## src/rtl/ticktock_pkg.sv

```systemverilog
// Shared constants and timestamp word layout for the tick/timestamp blocks.
package ticktock_pkg;

    localparam int unsigned TICK_LIMIT    = 124500000;
    localparam int unsigned SUB_WIDTH_DEF = $clog2(TICK_LIMIT);
    localparam int unsigned SEC_WIDTH_DEF = 32;

    typedef struct packed {
        logic [SEC_WIDTH_DEF-1:0] sec;
        logic [SUB_WIDTH_DEF-1:0] sub;
    } ts_t;

endpackage

```

## src/rtl/tick_stamper_if.sv

```systemverilog
// Valid/ready timestamp stream from the stamper to a downstream reporter.
interface tick_stamper_if import ticktock_pkg::*; #(
    parameter int unsigned SEC_WIDTH = SEC_WIDTH_DEF,
    parameter int unsigned SUB_WIDTH = SUB_WIDTH_DEF
);

    logic                 ts_valid;
    logic                 ts_ready;
    logic [SEC_WIDTH-1:0] ts_sec;
    logic [SUB_WIDTH-1:0] ts_sub;

    modport master (output ts_valid, output ts_sec, output ts_sub, input ts_ready);
    modport slave  (input ts_valid, input ts_sec, input ts_sub, output ts_ready);

endinterface

```

## src/rtl/tick_stamper_sync_fifo.sv

```systemverilog
// First-word-fall-through FIFO; a push into a full FIFO is accepted when a pop happens in the same cycle.
module sync_fifo #(
    parameter int unsigned WIDTH = 8,
    parameter int unsigned DEPTH = 4
) (
    input  logic             clk,
    input  logic             rst,
    input  logic             push_i,
    input  logic [WIDTH-1:0] data_i,
    input  logic             pop_i,
    output logic [WIDTH-1:0] data_o,
    output logic             full_o,
    output logic             empty_o
);

    localparam int unsigned AW = $clog2(DEPTH);

    logic [WIDTH-1:0] mem_q [DEPTH];
    logic [AW:0]      wr_q, wr_d;
    logic [AW:0]      rd_q, rd_d;
    logic             do_push;
    logic             do_pop;

    // Pointers carry one wrap bit so full and empty are distinguishable.
    always_comb begin
        empty_o = (wr_q == rd_q);
        full_o  = (wr_q[AW] != rd_q[AW]) && (wr_q[AW-1:0] == rd_q[AW-1:0]);
        do_pop  = pop_i && !empty_o;
        do_push = push_i && (!full_o || do_pop);
        wr_d    = do_push ? wr_q + 1'b1 : wr_q;
        rd_d    = do_pop  ? rd_q + 1'b1 : rd_q;
        data_o  = empty_o ? '0 : mem_q[rd_q[AW-1:0]];
    end

    always_ff @(posedge clk) begin
        if (rst) begin
            wr_q <= '0;
            rd_q <= '0;
        end else begin
            wr_q <= wr_d;
            rd_q <= rd_d;
        end
    end

    always_ff @(posedge clk) begin
        if (do_push) begin
            mem_q[wr_q[AW-1:0]] <= data_i;
        end
    end

endmodule

```

## src/rtl/tick_stamper.sv

```systemverilog
// Local {sec, sub} time base driven by tick pulses; timestamps synchronized event_in rising edges into a FIFO.
module tick_stamper import ticktock_pkg::*; #(
    parameter int unsigned SUB_WIDTH   = SUB_WIDTH_DEF,
    parameter int unsigned SEC_WIDTH   = SEC_WIDTH_DEF,
    parameter int unsigned DEPTH       = 4,
    parameter int unsigned SYNC_STAGES = 2
) (
    input  logic           clk,
    input  logic           rst,
    input  logic           tick,
    input  logic           event_in,
    input  logic           clr_ovf,
    output logic           overflow,
    tick_stamper_if.master ts
);

    typedef struct packed {
        logic [SEC_WIDTH-1:0] sec;
        logic [SUB_WIDTH-1:0] sub;
    } stamp_t;

    logic [SEC_WIDTH-1:0]   sec_q, sec_d;
    logic [SUB_WIDTH-1:0]   sub_q, sub_d;
    logic [SYNC_STAGES-1:0] sync_q, sync_d;
    logic                   edge_q;
    logic                   ovf_q, ovf_d;
    logic                   ev_edge;
    logic                   pop;
    logic                   drop;
    logic                   fifo_full;
    logic                   fifo_empty;
    stamp_t                 push_word;
    stamp_t                 head_word;

    // The captured word is the pre-update counter value, so a coincident tick stamps the old second.
    always_comb begin
        sync_d    = {sync_q[SYNC_STAGES-2:0], event_in};
        ev_edge   = sync_q[SYNC_STAGES-1] & ~edge_q;
        pop       = ts.ts_ready & ~fifo_empty;
        drop      = ev_edge & fifo_full & ~pop;
        push_word = '{sec: sec_q, sub: sub_q};

        sec_d = sec_q;
        sub_d = sub_q;
        if (tick) begin
            sub_d = '0;
            sec_d = sec_q + 1'b1;
        end else if (sub_q != '1) begin
            sub_d = sub_q + 1'b1;
        end

        ovf_d = ovf_q;
        if (drop) begin
            ovf_d = 1'b1;
        end else if (clr_ovf) begin
            ovf_d = 1'b0;
        end
    end

    always_ff @(posedge clk) begin
        if (rst) begin
            sec_q  <= '0;
            sub_q  <= '0;
            sync_q <= '0;
            edge_q <= 1'b0;
            ovf_q  <= 1'b0;
        end else begin
            sec_q  <= sec_d;
            sub_q  <= sub_d;
            sync_q <= sync_d;
            edge_q <= sync_q[SYNC_STAGES-1];
            ovf_q  <= ovf_d;
        end
    end

    sync_fifo #(
        .WIDTH ($bits(stamp_t)),
        .DEPTH (DEPTH)
    ) u_fifo (
        .clk     (clk),
        .rst     (rst),
        .push_i  (ev_edge),
        .data_i  (push_word),
        .pop_i   (ts.ts_ready),
        .data_o  (head_word),
        .full_o  (fifo_full),
        .empty_o (fifo_empty)
    );

    assign ts.ts_valid = ~fifo_empty;
    assign ts.ts_sec   = head_word.sec;
    assign ts.ts_sub   = head_word.sub;
    assign overflow    = ovf_q;

endmodule

```

## src/flat_wrapper.sv

```systemverilog
// flat-port wrapper written by rule: the top's interface ports become plain ports
module tick_stamper_flat import ticktock_pkg::*;
#(
    parameter int unsigned SUB_WIDTH   = SUB_WIDTH_DEF,
    parameter int unsigned SEC_WIDTH   = SEC_WIDTH_DEF,
    parameter int unsigned DEPTH       = 4,
    parameter int unsigned SYNC_STAGES = 2
)
  (clk, rst, tick, event_in, clr_ovf, overflow, ts_ts_valid, ts_ts_sec, ts_ts_sub, ts_ts_ready);
  tick_stamper_if #(.SEC_WIDTH(SEC_WIDTH), .SUB_WIDTH(SUB_WIDTH)) ts_i ();
  input  logic clk;
  input  logic rst;
  input  logic tick;
  input  logic event_in;
  input  logic clr_ovf;
  output logic overflow;
  output wire logic [$bits(ts_i.ts_valid)-1:0] ts_ts_valid;
  output wire logic [$bits(ts_i.ts_sec)-1:0] ts_ts_sec;
  output wire logic [$bits(ts_i.ts_sub)-1:0] ts_ts_sub;
  input wire logic [$bits(ts_i.ts_ready)-1:0] ts_ts_ready;
  assign ts_ts_valid = ts_i.ts_valid;
  assign ts_ts_sec = ts_i.ts_sec;
  assign ts_ts_sub = ts_i.ts_sub;
  assign ts_i.ts_ready = ts_ts_ready;
  tick_stamper #(.SUB_WIDTH(SUB_WIDTH), .SEC_WIDTH(SEC_WIDTH), .DEPTH(DEPTH), .SYNC_STAGES(SYNC_STAGES)) u_core (.clk(clk), .rst(rst), .tick(tick), .event_in(event_in), .clr_ovf(clr_ovf), .overflow(overflow), .ts(ts_i));
endmodule
```

## config.mk

```make
export PLATFORM = ihp-sg13g2
export DESIGN_NAME = tick_stamper_flat
export DESIGN_NICKNAME = d
export VERILOG_FILES = /design/src/rtl/ticktock_pkg.sv /design/src/rtl/tick_stamper_if.sv /design/src/rtl/tick_stamper_sync_fifo.sv /design/src/rtl/tick_stamper.sv /design/src/flat_wrapper.sv
export SDC_FILE = /design/constraint.sdc
export NUM_CORES = 1
export LEC_CHECK = 0
export BUFFER_PORTS_ARGS = -buffer_cell sg13g2_buf_4
export CAP_MARGIN = 10
export CELL_PAD_IN_SITES_DETAIL_PLACEMENT = 0
export CELL_PAD_IN_SITES_GLOBAL_PLACEMENT = 1
export CORE_MARGIN = 20
export CORE_UTILIZATION = 57
export CTS_BUF_LIST = sg13g2_buf_2
export CTS_CLUSTER_DIAMETER = 60
export DETAILED_ROUTE_END_ITERATION = 8
export PLACE_DENSITY_LB_ADDON = 0.12
export SYNTH_ARGS = -nofsm -noshare
export SYNTH_HDL_FRONTEND = slang
export SYNTH_SLANG_ARGS = --single-unit
```

## constraint.sdc

```tcl
create_clock -name clk -period 2.3 [get_ports clk]
set_input_delay 0.46 -clock clk [delete_from_list [all_inputs] [get_ports clk]]
set_output_delay 0.46 -clock clk [all_outputs]
set_load 0.02 [all_outputs]
```

### Word level (Yosys, flattened, before mapping)

Memory sizes are Yosys's and may differ from the RTL's. A register that Yosys moved wholly into a read port is not among the register bits.
Index checks and enable logic that the tools add are counted.

| storage, ports and cells | value |
|---|---|
| register bits after elaboration | 69 |
| bits in latches | 0 |
| bits in writable memories | 236 |
| ROM bits | 0 |
| input bits | 6 |
| output and inout port bits | 61 |
| word-level logic and storage cells | 38 |
| memories | 1 |

Memory list:

| memory | words | bits a word | read ports | clocked after Yosys merged registers in | write ports | RTL line | source |
|---|---|---|---|---|---|---|---|
| u_core.u_fifo.mem_q | 4 | 59 | 1 | 1 | 1 | tick_stamper_sync_fifo.sv:18 | `logic [WIDTH-1:0] mem_q [DEPTH];` |

| operators by class | value |
|---|---|
| add/subtract/negate cells | 4 |
| multiply operators | 0 |
| div/mod/pow operators | 0 |
| $lt $le $gt $ge | 0 |
| eq/ne operators | 4 |
| shift-type cells | 0 |
| multiplexer cells | 7 |
| bitwise operators | 7 |
| reductions and logical operators | 8 |

Operators by type and width:

| cell | number |
|---|---|
| $mux 59 | 1 |
| $add 32x1->32 const B | 1 |
| $add 27x1->27 const B | 1 |
| $ne 27x27->1 const B | 1 |
| $add 3x1->3 const B | 2 |
| $and 1x1->1 | 4 |
| $mux 1 | 4 |
| $mux 2 | 2 |
| $eq 3x3->1 | 1 |
| $logic_and 1x1->1 | 3 |
| $not 1->1 | 3 |
| $eq 2x2->1 | 1 |
| $logic_not 1->1 | 2 |
| $reduce_bool 2->1 | 1 |
| $reduce_or 2->1 | 1 |
| $logic_or 1x1->1 | 1 |
| $ne 1x1->1 | 1 |

### Depth between registers and ports, before layout

Gate-level depths: netlist of the first run.

| depth | value |
|---|---|
| depth in word-level cells | 7 |
| mapped depth | 9 |
| depth with buffers taken out | 5 |

### Hierarchy

Synthesis of the first run repeated with hierarchy kept, for this count alone.

| unflattened totals | value |
|---|---|
| cell total of the unflattened synthesis | 1012 |
| area, all modules | 26027.6 sq um |

By module, submodules not included:

| module | times used | cells each | area each (sq um) |
|---|---|---|---|
| sync_fifo | 1 | 688 | 20257.8 |
| tick_stamper | 1 | 324 | 5769.8 |

### Worst setup path after synthesis of the first run

OpenSTA, ideal clock, no wires.

| timing | value |
|---|---|
| path kind | flip-flop to output port |
| start point | register with a tool-made name |
| end point | output port ts_ts_sec[21] |
| data arrival time | 1102 ps |
| slack | 738 ps |
| stages on the path, launching flop included | 6 |
| cells stage by stage | dfrbpq_1 -> buf_1 -> buf_2 -> buf_2 -> mux4_1 -> and2_1 |

RTL lines:

| element | RTL line | source |
|---|---|---|
| to (decl) | flat_wrapper.sv:18 | `output wire logic [$bits(ts_i.ts_sec)-1:0] ts_ts_sec;` |

### Worst setup path after layout of the first run

| timing | value |
|---|---|
| start point | register u_core.u_fifo.wr_q[1] |
| end point | output port ts_ts_sub[6] |

| between the ends | value |
|---|---|
| word-level cells in the longest chain between the ends | 2 |

RTL lines:

| element | RTL line | source |
|---|---|---|
| from (decl) | tick_stamper_sync_fifo.sv:19 | `logic [AW:0] wr_q, wr_d;` |
| from (signal assigned) | tick_stamper_sync_fifo.sv:40 | `wr_q <= wr_d;` |
| $eq 3x3->1 | tick_stamper_sync_fifo.sv:26 | `empty_o = (wr_q == rd_q);` |
| $mux 59 | tick_stamper_sync_fifo.sv:32 | `data_o = empty_o ? '0 : mem_q[rd_q[AW-1:0]];` |
| to (decl) | flat_wrapper.sv:19 | `output wire logic [$bits(ts_i.ts_sub)-1:0] ts_ts_sub;` |

Every way passes these cells.

==> out/metrics.csv, run 1 <==
metric;value;unit
fmax;0.478;GHz
synth-simple-area-share;8.74;%
crit_buf_inv;4;
wl;39600;um
cp_data_arrival_time;1.63;ns
netlist_instances;1079;
cts_buffer_depth;3;
p_comb_share;5.6;%
power.density;319;mW/mm2
cts_hold_buffers;0;
whs;0.168;ns
ir_drop;0.00309;V
fin_setup_tns;0;ns
netlist_top_cells_area;dfrbpq_1 (57%), mux2_1 (15%), mux4_1 (8.5%);
max_stage_delay;0.27;ns
swShare;15.0;%
overflow;0;
worst-path-max-fanout;8;
period_share;91.0;%
grt_pass1_vias;9268;
setup_ws;0.207;ns
avgSynthCellArea;24.5;um2
ant_nets;0;
synth_comb_area_leader;multiplexers;
drt-initial-drc-count;333;
core;0.0455;mm2
nWellTaps;0;
end_kind;output pin;
nNetsFinal;1475;
htreeDepth;3;
clk_pin_slew;0.09;ns
vias;8258;
numCtsBuffers;50;
clock_latency;0.46;ns
grt_usage;8.12;%
routed_via_density;5.56;
synthXorXnorAreaFrac;3.02;%
n_antenna_cell;0;
drv_cap;0;
cts_sinks;307;
die-area;0.0652;mm2
drive_above_1_share;11.1;%
seq_area_frac_synth;56.9;%
synth_top_cell_by_area;dfrbpq_1;
port_buffers;66;
finalPower;9.39;mW
syn_area;0.0264;mm2
synth_compound_area_share;1.17;%
tightest_slew;0.529;ns
synth_top_cell_area_share;56.9;%
dp.cells;1415;
worst_slew_margin_rel;78.9;%
cts_root_buf;buf_2;
finClkSkew;0.0295;ns
yosys_register_bits;307;
p_int;7.98;mW
startpoint_type;register;
grt_max_degree;9;
dpl.hpwl;29600;um
hold_violations;0;
io_pins;67;
final_cell_mix;tiehi (307), dfrbpq_1 (305), mux2_1 (217);
routabilityCongestion;0.477;
dp_worst_setup_slack;0.381;ns
min_path_cells;2;
min_period;2.09;ns
cpMaxStageDelayCell;dfrbpq_1;
p_leak;1150;nW
grt_first_pass_wirelength;63000;um
layout_commonest_cell;tiehi;
required;1.84;ns
slew_viol_final;0;
avgRoutedWirePerCell;26.6;um
antenna_found_initial;1;
synth.distinct_cells;34;
post-route-drc-count;0;
syn2layout_area_growth;11.4;%
initial_utilization;58.1;%
rows;56;
yosys-mux-area-fraction;24.0;%
power_switching;1.41;mW
layoutNonFillerInstCount;1486;
power_frac_seq;76.4;%
nFillCells;2154;
setup_viol;0;
cts_tree;done;
r2r_cells;6;
status;completed;
ys.flop_type;dfrbpq_1;
ys_warn_count;1;
power_frac_clock;18.0;%
rsz0062_at_grt;false;
hold_class;input port to register;
cp_num_cells;7;
crit_top_cell;buf_1;
die_h;255;um
path_cells;xnor2_1, nand3b_1, buf_2, buf_1, buf_1, and2_1, buf_4;
drt_first_pass_iters;4;
die_width;255;um
crit_family;buffers and inverters;
critical_path_class;register to output pin;
drv_fanout;0;
-- Yosys cell counts (all sizes together) (2+ instances only) --
| cell | count |
|---|---|
| and4 | 8 |
| nor2 | 65 |
| mux2 | 225 |
| o21ai | 14 |
| nor3 | 19 |
| nand2b | 2 |
| nor4 | 8 |
| nor2b | 7 |
| a21oi | 17 |
| buf | 131 |
| nand3b | 2 |
| xnor2 | 26 |
| a221oi | 2 |
| or2 | 2 |
| and2 | 68 |
| nand3 | 23 |
| xor2 | 29 |
| nand4 | 19 |
| dfrbpq | 307 |
| nand2 | 29 |
| and3 | 3 |
| mux4 | 59 |
| inv | 12 |
-- area by class of cell --
cell class / instances / area [um2] / area share, %
clock buffer: 57 / 517 / 1.76
clock inverter: 12 / 85.3 / 0.290
inverter: 12 / 65.3 / 0.222
multi-input combinational: 628 / 9770 / 33.2
sequential: 307 / 15000 / 51.1
tie: 307 / 2230 / 7.57
timing repair buffer: 163 / 1730 / 5.89
-- flip-flops by register name, summed over array words and instances, names as in the netlist, named ones only --
signal and cells:
u_core.u_fifo.rd_q 3, u_core.u_fifo.mem_q 236, u_core.sync_q 2, u_core.sec_q 32, u_core.edge_q 1, u_core.sub_q 27
u_core.overflow 1, u_core.u_fifo.wr_q 3
-- repair_timing --
action,4_1_cts,5_1_grt
setup buffers,0,2
endpoints found under the setup margin,0,29
gates resized for setup,0,6
-- power by group through the flow --
stage,sequential [mW],combinational (mW),clock [mW]
floorplan,7.34,0.459,0
global placement,7.35,0.521,0
detailed placement,7.35,0.522,0
CTS,7.17,0.523,1.72
global route,7.15,0.571,1.90
finish,7.17,0.529,1.69
-- cells by family (layout without fill, tap and decap cells) --
logic type | count (synthesis) | in the layout
compound gates | 33 | 33
xor+xnor | 55 | 55
buf+inv | 143 | 244
flops | 307 | 307
mux | 284 | 284
other cells | 1 | 307
simple gates | 256 | 256
-- routing by layer --
metal	vias up	share of wire, %	wire [um]	track usage [%]
Metal5	-	0.053	21	0
Metal4	2	1.2	468	0
Metal3	50	45	17800	13.4
Metal1	4532	-	-	-
Metal2	3674	54	21300	19.7
-- worst paths after layout --
kind                          from          endpoint  slack (ns)
min                            rst  u_core.sec_q[25]        0.17
min reg2reg       u_core.sync_q[0]  u_core.sync_q[1]        0.28
max          u_core.u_fifo.wr_q[1]      ts_ts_sub[6]        0.21
max reg2reg       u_core.sub_q[22]   u_core.sub_q[1]        0.52
-- stage by stage --
stage          cell area [um2]  utilization [%]
2_1_floorplan            28700                -
3_3_place_gp             28800             63.3
3_5_place_dp             28800             63.3
4_1_cts                  29400             64.6
5_1_grt                  29400             64.7
6_report                 29400             64.7
(Power assumes the default switching activity.)
==> run 2: changes to the inputs <==
- CORE_UTILIZATION: 57 -> 51
- GPL_TIMING_DRIVEN: not set -> 0
==> run 2 against run 1 <==
Compared with the run above:
- sequential share of layout area is 2.2 points lower
- register-to-register slack worse by 0.33 ns
- clock skew hardly changed
- worst setup slack worse by 0.043 ns
- routed wire length is 11% higher
- final cell count is 6.3% higher
- core utilization is 4.0 points lower
- combinational power is 14% higher
- non-clock buffer count is 94 higher
- count of clock-buffer cells in the layout stayed put
- global-route usage is 0.095 points lower
- clock power hardly changed
==> out/metrics.csv, run 2 (synthesis results as in run 1) <==
metric;value;unit
overflow;0;
critical_path_class;register to output pin;
placed_cell_area;0.0300;mm2
tightest_slew;0.467;ns
ir_drop;0.00299;V
status;completed;
cts_root_buf;buf_2;
grt_pass1_vias;9386;
cp_data_arrival_time;1.68;ns
wl;43800;um
path_cells;buf_1, buf_2, mux4_1, and2_1, buf_4;
startpoint_type;register;
final_core_util;60.6;%
cts_buffer_depth;3;
ant_nets;0;
antenna_found_initial;1;
max_stage_delay;0.30;ns
slew_viol_final;0;
whs;0.136;ns
clock_latency;0.48;ns
nWellTaps;0;
initial_utilization;52.1;%
p_leak;1420;nW
min_period;2.14;ns
numCtsBuffers;50;
finClkSkew;0.0299;ns
drt-initial-drc-count;361;
routabilityCongestion;0.482;
setup_viol;0;
metal4_wirelength;449;um
largest_reg_flops;236;
core;0.0507;mm2
grt_first_pass_wirelength;67500;um
nNetsFinal;1569;
finalInstanceArea;0.0308;mm2
port_buffers;64;
cts_tree;done;
syn2layout_area_growth;16.4;%
drv_fanout;0;
hold_class;input port to register;
dpl.hpwl;32400;um
end_kind;output pin;
hold_violations;0;
clk_pin_slew;0.08;ns
nFillCells;2506;
worst-path-max-fanout;8;
wl_metal3;20400;um
drt_first_pass_iters;4;
multiInputGateArea;0.00977;mm2
vias;8544;
rsz0062_at_grt;false;
io_pins;67;
die_h;268;um
cts_sinks;307;
die-area;0.0717;mm2
post-route-drc-count;0;
grt_usage;8.02;%
worst_slew_margin_rel;81.4;%
rows;59;
htreeDepth;3;
grt_max_degree;9;
layout_commonest_cell;tiehi;
wl_metal2;23000;um
drv_cap;0;
required;1.84;ns
n_antenna_cell;0;
cpMaxStageDelayCell;mux4_1;
die_width;268;um
avgRoutedWirePerCell;27.8;um
final_cell_mix;tiehi (307), dfrbpq_1 (306), mux2_1 (217);
power.density;308;mW/mm2
routed_via_density;5.41;
fmax;0.468;GHz
seqCellArea;0.0150;mm2
period_share;92.8;%
drive_above_1_share;14.6;%
run 2: cell count changes in the layout (fill, tap and decap cells not counted), moves of 2 or more:
cell | previous run | this run
buf_8 | 1 | 22
buf_16 | 0 | 4
buf_2 | 72 | 98
buf_1 | 77 | 105
inv_1 | 19 | 17
buf_4 | 70 | 85
run 2: area by class of cell:
| class | instances | area share, % |
|---|---|---|
| Buffer | 129 | 5.08 |
| Inverter | 12 | 0.212 |
| Sequential cell | 307 | 48.9 |
| Timing Repair Buffer | 128 | 4.89 |
| Tie cell | 307 | 7.24 |
| Multi-Input combinational cell | 628 | 31.7 |
| Clock inverter | 11 | 0.265 |
| Clock buffer | 57 | 1.68 |
run 2: power by group:
group / switching (mW) / internal, mW
Sequential: 0.0135 / 7.15
Clock: 1.18 / 0.518
Combinational: 0.259 / 0.343
Total: 1.46 / 8.01
run 2: final timing paths:
kind / from / end / depth (start not counted) / slack [ns]
worst min register to register: u_core.sync_q[0] / u_core.sync_q[1] / 1 / 0.28
worst max-delay path: register / ts_ts_sub[14] / 5 / 0.16
worst max register to register: u_core.u_fifo.wr_q[0] / u_core.u_fifo.mem_q[0][56] / 11 / 0.19
worst min-delay path: event_in / u_core.sync_q[0] / 2 / 0.14
run 2: what timing repair did:
action	CTS	global route
hold buffers	0	0
resized for setup	23	11
cloned	0	0
endpoints found under the setup margin	53	42
setup buffers	0	2
run 2: per-layer routing:
layer	global-route usage [%]	up-vias	share of wire [%]
Metal1	-	4722	-
Metal2	19.0	3765	52
Metal3	13.6	57	47
Metal4	0	0	1.0
Metal5	0	-	0
run 2: metrics by stage:
step                power (mW)  setup TNS [ns]  setup WS (ns)  instances
finish                    9.47               0          0.165       1579
global route              9.70               0         0.0195       1579
CTS                       9.48               0         0.0130       1578
detailed placement        7.93           -1.48         -0.206       1511
global placement          7.90               0          0.389       1449
floorplan                 7.80               0          0.738       1385
run 2: worst max-delay path: cells and delay by family (launching register included):
| kind | cells | cell delay (ns) |
|---|---|---|
| flops | 1 | 0.26 |
| simple gates | 1 | 0.09 |
| mux | 1 | 0.30 |
| buf+inv | 3 | 0.56 |
==> run 3: changes to the inputs <==
- PLACE_DENSITY_LB_ADDON: 0.12 -> 0.1
==> run 3 against run 2 <==
Compared with the run above:
- global-route usage decreased by 0.050 points
- clock power decreased by 6%
- non-clock buffer count unchanged
- register-to-register slack improved by 0.08 ns
- routed wire length decreased by 0.72%
- core utilization decreased by 0.24 points
- sequential power about the same
- critical endpoint is now ts_ts_sec[14]
- highest routed layer is now Metal5
==> out/metrics.csv, run 3 (synthesis results as in run 1) <==
metric;value;unit
ir_drop;0.00323;V
initial_utilization;52.1;%
die_h;268;um
nWellTaps;0;
routed_via_density;5.48;
overflow;0;
cp_data_arrival_time;1.67;ns
hold_violations;0;
path_cells;buf_1, buf_2, mux4_1, and2_1, buf_4;
ant_nets;0;
die-area;0.0717;mm2
vias;8609;
setup_viol;0;
numCtsBuffers;49;
end_kind;output pin;
period_share;92.8;%
drv_cap;0;
slew_viol_final;0;
drt-initial-drc-count;299;
wl_metal2;23100;um
drive_above_1_share;13.8;%
whs;0.169;ns
largest_reg_flops;236;
fmax;0.469;GHz
hold_class;input port to register;
die_width;268;um
finClkSkew;0.0207;ns
n_antenna_cell;0;
drt_first_pass_iters;4;
required;1.84;ns
dpl.hpwl;32300;um
core;0.0507;mm2
cts_root_buf;buf_2;
io_pins;67;
rows;59;
syn2layout_area_growth;15.9;%
startpoint_type;register;
cpMaxStageDelayCell;mux4_1;
final_cell_mix;tiehi (307), dfrbpq_1 (305), mux2_1 (217);
routabilityCongestion;0.481;
clock_latency;0.46;ns
placed_cell_area;0.0300;mm2
worst_slew_margin_rel;83.9;%
nNetsFinal;1568;
fin_setup_tns;0;ns
grt_usage;7.97;%
setup_ws;0.166;ns
grt_first_pass_wirelength;67700;um
wl_metal3;19900;um
avgRoutedWirePerCell;27.7;um
tightest_slew;0.405;ns
grt_max_degree;9;
cts_sinks;307;
port_buffers;64;
layout_commonest_cell;tiehi;
min_period;2.13;ns
clk_pin_slew;0.09;ns
max_stage_delay;0.32;ns
htreeDepth;3;
dp_worst_setup_slack;-0.177;ns
layoutNonFillerInstCount;1571;
metal4_wirelength;497;um
rsz0062_at_grt;true;
finalInstanceArea;0.0306;mm2
p_leak;1420;nW
final_core_util;60.4;%
grt_pass1_vias;9464;
dp.cells;1511;
power.density;305;mW/mm2
antenna_found_initial;1;
cts_tree;done;
post-route-drc-count;0;
wl;43500;um
drv_fanout;0;
cts_buffer_depth;3;
finalPower;9.36;mW
critical_path_class;register to output pin;
worst-path-max-fanout;8;
cts_hold_buffers;0;
status;completed;
==> run 3: cell count changes in the layout (fill, tap and decap cells not counted), sizes merged <==
cell,previous run,this run
buf,314,306
==> run 3: repair_timing <==
action | in CTS | in global routing
gates resized for setup | 21 | 7
cloned | 0 | 0
setup endpoints to repair | 54 | 41
setup buffers | 0 | 3
pin swaps | 0 | 1
==> run 3: routing by layer <==
metal   up-vias  GRT usage [%]  share of wire (%)
Metal3       70           13.4                 46
Metal2     3817           19.0                 53
Metal5        -              0              0.057
Metal1     4718              -                  -
Metal4        4         0.0179                1.1
==> run 3: where the power goes <==
group / internal [mW] / switching, mW
registers: 7.15 / 0.0133
clock network: 0.443 / 1.16
logic: 0.341 / 0.255
total: 7.94 / 1.42
==> run 3: critical path, delay by kind of cell, from the launching register on <==
family | cells | cell delay, ns
buf+inv | 3 | 0.55
flops | 1 | 0.26
mux | 1 | 0.32
simple gates | 1 | 0.10
==> run 3: final cells by class <==
cell class                      instances  area (um2)
Clock inverter                         11        63.5
Clock buffer                           49         445
Timing Repair Buffer                  129        1500
Fill cell                            2526       20100
Multi-Input combinational cell        628        9770
Inverter                               12        65.3
Tie cell                              307        2230
Buffer                                128        1540
Sequential cell                       307       15000
==> run 3: worst paths after layout <==
check	from	end	slack (ns)	cells after the start
worst max register to register	u_core.u_fifo.wr_q[0]	u_core.u_fifo.mem_q[0][53]	0.27	11
worst max-delay path	register	ts_ts_sec[14]	0.17	5
worst min register to register	u_core.sync_q[0]	u_core.sync_q[1]	0.27	1
worst min-delay path	event_in	u_core.sync_q[0]	0.17	2
